[config.mk]
export PLATFORM = ihp-sg13g2
export DESIGN_NAME = uart_rx_fifo
export DESIGN_NICKNAME = d
export VERILOG_FILES = /design/src/rtl/uart_rx_fifo.sv
export SDC_FILE = /design/constraint.sdc
export NUM_CORES = 1
export LEC_CHECK = 0
export ABC_AREA = 1
export BUFFER_PORTS_ARGS = -buffer_cell sg13g2_buf_2
export CAP_MARGIN = 40
export CELL_PAD_IN_SITES_DETAIL_PLACEMENT = 2
export CELL_PAD_IN_SITES_GLOBAL_PLACEMENT = 2
export CORE_MARGIN = 20
export CORE_UTILIZATION = 45
export DETAILED_ROUTE_END_ITERATION = 10
export GPL_TIMING_DRIVEN = 0
export PLACE_DENSITY_LB_ADDON = 0.15
export RECOVER_POWER = 25
export SLEW_MARGIN = 20
export SYNTH_ARGS = -nofsm -noshare
export SYNTH_HDL_FRONTEND = slang
export SYNTH_SLANG_ARGS = --single-unit
[constraint.sdc]
create_clock -name clk -period 3.65 [get_ports clk]
set_clock_uncertainty 0.15 [all_clocks]
set_input_delay 0 -clock clk [delete_from_list [all_inputs] [get_ports clk]]
set_output_delay 0 -clock clk [all_outputs]
set_load 0.02 [all_outputs]
[src/rtl/uart_rx_fifo.sv]
// uart_rx_fifo: 8N1 UART receiver feeding a show-ahead FIFO with overrun/framing pulses.
// Define UART_RX_FIFO_FRAMING_CHECK_EN to drop bytes whose stop bit samples low.
module uart_rx_fifo #(
  parameter int CLK_FREQ = 100000000,
  parameter int BAUD = 115200,
  parameter int DEPTH = 16
) (
  input  logic                     clk,
  input  logic                     rst_n,
  input  logic                     uartrx,
  output logic [7:0]               rd_data,
  output logic                     rd_valid,
  input  logic                     rd_en,
  output logic [$clog2(DEPTH):0]   count,
  output logic                     full,
  output logic                     overrun,
  output logic                     framing_err
);
  localparam int CLK_PER_BIT = CLK_FREQ / BAUD;
  localparam int HALF = (CLK_PER_BIT - 1) / 2;
  localparam int CW = $clog2(CLK_PER_BIT) + 1;
  localparam int AW = $clog2(DEPTH);

  typedef enum logic [1:0] {IDLE, START, DATA, STOP} state_t;

  state_t          state_q, state_d;
  logic [CW-1:0]   cnt_q, cnt_d;
  logic [2:0]      idx_q, idx_d;
  logic [7:0]      sh_q, sh_d;
  logic [1:0]      sync_q;
  logic            overrun_q, framing_err_q;
  logic [AW-1:0]   wr_ptr_q, rd_ptr_q;
  logic [AW:0]     count_q, count_d;
  logic [7:0]      mem [DEPTH];
  logic            inp, at_half, at_end, stop_smp, push, pop, wr_ok;

  assign inp     = sync_q[1];
  assign at_half = cnt_q == CW'(HALF);
  assign at_end  = cnt_q == CW'(CLK_PER_BIT - 1);

  always_comb begin
    state_d  = state_q;
    cnt_d    = cnt_q + CW'(1);
    idx_d    = idx_q;
    sh_d     = sh_q;
    stop_smp = 1'b0;
    case (state_q)
      IDLE: begin
        cnt_d = '0;
        if (!inp) state_d = START;
      end
      START: if (at_half) begin
        cnt_d   = '0;
        idx_d   = '0;
        state_d = inp ? IDLE : DATA;
      end
      DATA: if (at_end) begin
        cnt_d       = '0;
        sh_d[idx_q] = inp;
        idx_d       = idx_q + 3'd1;
        if (idx_q == 3'd7) state_d = STOP;
      end
      STOP: if (at_end) begin
        cnt_d    = '0;
        stop_smp = 1'b1;
        state_d  = IDLE;
      end
      default: state_d = IDLE;
    endcase
  end

`ifdef UART_RX_FIFO_FRAMING_CHECK_EN
  assign push = stop_smp && inp;
`else
  assign push = stop_smp;
`endif

  assign rd_valid = count_q != '0;
  assign full     = count_q == (AW+1)'(DEPTH);
  assign pop      = rd_en && rd_valid;
  // A full FIFO still accepts a byte when the head leaves in the same cycle.
  assign wr_ok    = push && (!full || pop);
  assign count_d  = (wr_ok && !pop) ? count_q + (AW+1)'(1) :
                    (pop && !wr_ok) ? count_q - (AW+1)'(1) : count_q;

  always_ff @(posedge clk or negedge rst_n) begin
    if (!rst_n) begin
      state_q       <= IDLE;
      cnt_q         <= '0;
      idx_q         <= '0;
      sh_q          <= '0;
      sync_q        <= 2'b11;
      overrun_q     <= 1'b0;
      framing_err_q <= 1'b0;
      wr_ptr_q      <= '0;
      rd_ptr_q      <= '0;
      count_q       <= '0;
    end else begin
      state_q       <= state_d;
      cnt_q         <= cnt_d;
      idx_q         <= idx_d;
      sh_q          <= sh_d;
      sync_q        <= {sync_q[0], uartrx};
      overrun_q     <= push && full && !pop;
      framing_err_q <= stop_smp && !inp;
      wr_ptr_q      <= wr_ok ? wr_ptr_q + AW'(1) : wr_ptr_q;
      rd_ptr_q      <= pop ? rd_ptr_q + AW'(1) : rd_ptr_q;
      count_q       <= count_d;
    end
  end

  always_ff @(posedge clk) begin
    if (wr_ok) mem[wr_ptr_q] <= sh_q;
  end

  assign rd_data     = mem[rd_ptr_q];
  assign count       = count_q;
  assign overrun     = overrun_q;
  assign framing_err = framing_err_q;
endmodule

# Yosys cells after proc, flatten, opt, wreduce, memory -nomap -nowiden
# Memories as Yosys holds them, arrays and structs flattened.
# Index checks and enable logic that the tools add are counted.
# totals
mem_count	1
mem_bits_rw	128
output_inout_bits	17
input_bits	4
reg_bits	41
# classes
mux	22
n_eq_ne	12
n_lt_le_gt_ge	2
n_addsub	6
reduce_logical	21
# memory_table
name	depth	word_bits	rd	rd_ports_with_merged_regs	write_ports	line	source
mem	16	8	1	0	1	34	logic [7:0] mem [DEPTH];
# ops
cell	n
$pmux W11 S3	1
$mux W11	2
$mux W2	6
$add A11 B1 Y11 const B	1
$eq A11 B10 Y1 const B	1
$eq A11 B9 Y1 const B	1
$mux W5	2
$ne A2 B2 Y1 const B	5
$add A4 B1 Y4 const B	2
$bwmux W8	1
$logic_and A1 B1 Y1	8
$pmux W2 S4	1
$mux W3	2
$pmux W3 S2	1
$add A5 B1 Y5 const B	1
$eq A5 B5 Y1 const B	1
$mux W1	5
$reduce_and A5 Y1	1
$reduce_bool A5 Y1	1
$sub A5 B1 Y5 const B	1
$eq A2 B2 Y1 const B	2
$logic_not A1 Y1	4
$lt A3 B4 Y1 const B	1
$reduce_bool A2 Y1	2
other kinds (10)	10

# Depth between registers and ports, before layout
# logic_depth
ltp_word	8
mapped_depth	15
ltp_nobuf	14

# Least setup slack after synthesis
# OpenSTA, ideal clock, no wires.
# synth_path
path_kind	reg2reg
from	register count_q[0] (netlist: count[0])
to	register count_q[4] (netlist: count[4])
stages_incl_launch_ff	12
t_arrival_ns	1.313
setup_slack_ns	2.061
n_path_buf	0
cell_sequence	dfrbpq_1 nor2_1 nand3_1 nand2_2 inv_1 nor2_2 nor2_1 nor2b_1 nand3_1 nand2_1 nand2_1 xnor2_1
# synth_via
elab_chain_len	7
# synth_rtl
element	line	source
start: declaration	33	logic [AW:0] count_q, count_d;
start signal: assignment	108	count_q <= count_d;
$reduce_bool A5 Y1 *	78	assign rd_valid = count_q != '0;
net rd_valid	12	output logic rd_valid,
$logic_and A1 B1 Y1 *	80	assign pop = rd_en && rd_valid;
$logic_or A1 B1 Y1	82	assign wr_ok = push && (!full || pop);
$logic_and A1 B1 Y1	82	
$logic_not A1 Y1	84	(pop && !wr_ok) ? count_q - (AW+1)'(1) : count_q;
$logic_and A1 B1 Y1	84	
$reduce_bool A2 Y1 (no line)	--	
# The timed path passes the listed nets; every way through them passes the cells marked *. The select of a mux whose other input is x is not followed.
# A chain may end at the register's enable or synchronous reset.

# Worst setup path after layout
# layout_path
from	register rd_ptr_q[0]
to	output port rd_data[4]
# layout_via
elab_chain_len	1
# layout_rtl
element	line	source
start: declaration	32	logic [AW-1:0] wr_ptr_q, rd_ptr_q;
start signal: assignment	107	rd_ptr_q <= pop ? rd_ptr_q + AW'(1) : rd_ptr_q;
$mem_v2 Z16 W8	--	
end: declaration	11	output logic [7:0] rd_data,
# Every way passes these cells.

==> metrics list <==
* H-tree levels: 5
- The floorplan has 46 rows.
* Overall via count from detail_route: 7,420
* Clk root buf: sg13g2_buf_8
- CTS tree: built
- Number of nets in the finished design: 1,160
- Final Max Slew Viols: 0
* Maximum count of clock buffers along a single path: 3
- Worst Min Path Start: sync_q[0]$_DFF_PN1_
- 1st-iter DRT viols: ~420
- Slowest stage cell on the critical path: sg13g2_buf_1
* Crit path time final: 2.42 ns
* Placer's final routability congestion estimate: roughly 0.48
- Wire length per cell: 36.5 um
- The final layout contains routed wiring with a total length of about 42,000 um.
* Total I/O pin count: 21
- Total clock sinks: 169
* Number of CTS-inserted buffers: 49
* Final hold violation count: 0
* Data required time at the worst endpoint: 3.50 ns
- The signal on the critical path passes through buf_1 > buf_1 > inv_1 > buf_1 > buf_1 > nand2b_1 > nand3_1 > nand3_1 > a21oi_1 > nor2_1 > buf_2.
* Number of global-route vias before repair: 7,746
* Residual DRC count: 0
- Average cell area after synthesis: 16.1 um2
- Global route overflow: 0
- Floorplan die width: 220 um
- Cells with a size suffix above 1 make up 8.77% of the layout.
- Count of inserted antenna diode cells: 0
- OpenSTA, run right after detailed placement, puts the worst setup slack at 1.60 ns.
- ANT nets after route: 0
* Instance count of the mapped netlist: 902
- Final worst-path setup slack: roughly 1.2 ns
- Die boundary height: approximately 220 um
* RR Startpoint: state_q[1]$_DFFE_PN0P_
- Final core utilization: 56.4%
- Along the worst path, the maximum fanout reaches 8.
* Worst Setup Path Type: register to output port
- For this run, the number of Yosys warnings is 1.
* Failing checks: fanout limit
- Clock-pin slew on the worst setup and hold paths: about 0.03 ns
* Critical Path Max Stage Delay: 0.31 ns
- Headroom to the max-slew limit came out at 82.0%.
- STA classifies the critical path startpoint as a register.
* Number of detailed-routing iterations run before antenna repair: 5
- Placeable core area: 0.0312 mm2
* Pin count of the biggest net entering global routing: 17
- Post-synth design cell area: 0.0145 mm2
* Wire length of the first global-routing pass: between 60,000 and 70,000 um
- Antenna violations before repair: 0
- In the synthesized netlist the dominant register cell turns out to be sg13g2_dfrbpq_1.
* Beginning of the critical path: rd_ptr_q[0]$_DFFE_PN0P_
- For the pin with the worst max-slew slack, the measured transition is approximately 0.45 ns.
- Power density over the cells: 263 mW/mm2
- Final cell area excluding filler cells: 0.0176 mm2
* Die ar.: between 0.04 and 0.05 mm2
- The run finished, with violations left.
* Endpoints failing setup: 0
- Global Route Usage Sum: 11.8%
* Maxcap violations: 0
* Buffers and inverters on the worst path: 6
- VDD sags by at most 0.00516 V.
- Total placed instance area: 0.0160 mm2
- IO Port Bufs: 20
- The worst hold path belongs to the class register to register.
- Grouping stages by cell kind, the critical path spends the most delay in buffers and inverters.
- The area growth from synthesis to layout is 21.0%.
- Post-route total power: 0.00463 W
- Number of well taps: 0
- At the later pin of the worst-skew pair, clock insertion delay measures 0.37 ns.
- RSZ-0062 raised after global routing: false
* CP Capture Type: output port
* Drt via density: about 6.4
- Max-fanout violation count: 1
- Post-DP HPWL: 30,000 um
- After clock tree synthesis, the setup repair step added 0 buffers.
- In the finished design, the share of the clock period the worst path needs comes to 66.2%.
* Fraction of the yosys area taken by sequential cells: a little under three fifths
* Achievable frequency: around 410 MHz
- Aggregate negative setup slack: 0 ns
- Leakage: 923 nW
- Signal arrival time at the worst endpoint: between 2 and 2.5 ns
- The netlist uses 27 different library cells.
- Effective utilization at floorplan: 46.6%
- Most Frequent Cell on Critical Path: sg13g2_buf_1
- FF+latch count, synth: 169
## cell type report
type | instances | area [um2]
Timing Repair Buffer | 76 | 606
Tie cell | 128 | 929
Inverter | 49 | 267
Clock buffer | 49 | 1500
Fill cell | 1898 | 13600
Multi-Input combinational cell | 632 | 5500
Clock inverter | 9 | 49.0
Sequential cell | 169 | 8280
Buffer | 51 | 461
## cells by family (layout without fill, tap and decap cells)
group | Yosys count | in the layout | share of synthesized area [%]
simple gates | 414 | 414 | 23.5
buf+inv | 100 | 234 | 5.12
flops | 169 | 169 | 56.9
compound gates | 210 | 210 | 13.6
other cells | 1 | 128 | 0.0499
xor+xnor | 8 | 8 | 0.799
## flip-flops by register name, summed over array words and instances, names as in the netlist
name and count:
rd_ptr_q 4, framing_err 1, wr_ptr_q 4, idx_q 3, cnt_q 11, sh_q 8, count 5, state_q 2
mem 128, overrun 1, sync_q 2
## power breakdown
group          total, W  switching [W]  internal [W]
Combinational  0.000124      0.0000915     0.0000320
Clock           0.00195       0.000639       0.00131
Sequential      0.00255      0.0000134       0.00254
Total           0.00463       0.000744       0.00388
## what timing repair did
| item | in CTS | in global routing |
|---|---|---|
| hold buffers | 4 | 0 |
| endpoints found under the hold margin | 19 | 0 |
| setup endpoints to repair | 0 | 0 |
| resized for setup | 0 | 0 |
## layer usage
layer   vias up  wire length, um  GRT usage [%]
Metal1     3533                -              -
Metal2     3607            22200           30.4
Metal3      269            17800           17.7
Metal4       11             2300          0.670
Metal5        -              129              0
## placed cells by master (no fill, tap or decap), types with 5 or more instances in the layout
master	Yosys	layout
sg13g2_nor2_1	54	55
sg13g2_a221oi_1	7	7
sg13g2_nor2b_1	5	5
sg13g2_xnor2_1	8	8
sg13g2_o21ai_1	150	150
sg13g2_dfrbpq_1	169	169
sg13g2_buf_16	0	16
sg13g2_buf_4	9	9
sg13g2_a21oi_1	39	39
sg13g2_buf_1	35	98
sg13g2_nor3_2	5	5
sg13g2_tiehi	1	128
sg13g2_a22oi_1	13	13
sg13g2_nor3_1	19	19
sg13g2_nand2_1	185	187
sg13g2_buf_8	2	34
sg13g2_nand2_2	20	18
sg13g2_nand3_1	59	59
sg13g2_inv_1	49	58
sg13g2_buf_2	5	15
sg13g2_nand2b_1	52	52
sg13g2_nand4_1	5	5
## final timing paths
check	end	cells after the start	slack [ns]
max reg2reg	mem[7][3]$_DFFE_PP_	11	1.29
min	sync_q[1]$_DFF_PN1_	0	0.04
max in group asynchronous	cnt_q[8]$_DFF_PN0_	5	2.43
min reg2reg	sync_q[1]$_DFF_PN1_	0	0.04
max	rd_data[4]	11	1.23
min in group asynchronous	state_q[0]$_DFFE_PN0P_	3	0.33
## synth_stat cells (2+ instances only)
| library cell | count | share of area, % |
|---|---|---|
| sg13g2_a21oi_1 | 39 | 2.4 |
| sg13g2_a221oi_1 | 7 | 0.70 |
| sg13g2_a22oi_1 | 13 | 0.97 |
| sg13g2_and2_1 | 2 | 0.12 |
| sg13g2_buf_1 | 35 | 1.7 |
| sg13g2_buf_2 | 5 | 0.31 |
| sg13g2_buf_4 | 9 | 0.90 |
| sg13g2_buf_8 | 2 | 0.32 |
| sg13g2_dfrbpq_1 | 169 | 57 |
| sg13g2_inv_1 | 49 | 1.8 |
| sg13g2_nand2_1 | 185 | 9.2 |
| sg13g2_nand2_2 | 20 | 1.5 |
| sg13g2_nand2b_1 | 52 | 3.2 |
| sg13g2_nand3_1 | 59 | 3.7 |
| sg13g2_nand4_1 | 5 | 0.37 |
| sg13g2_nor2_1 | 54 | 2.7 |
| sg13g2_nor2_2 | 5 | 0.37 |
| sg13g2_nor2b_1 | 5 | 0.31 |
| sg13g2_nor3_1 | 19 | 1.2 |
| sg13g2_nor3_2 | 5 | 0.56 |
| sg13g2_o21ai_1 | 150 | 9.4 |
| sg13g2_xnor2_1 | 8 | 0.80 |
## stage by stage
step           hold WS, ns  instances
6_report            0.0438       1163
5_1_grt             0.0505       1163
4_1_cts             0.0429       1163
3_5_place_dp       -0.0336       1101
3_3_place_gp       -0.0412       1049
2_1_floorplan      -0.0992       1029
Power figures use the tool's default switching activity.
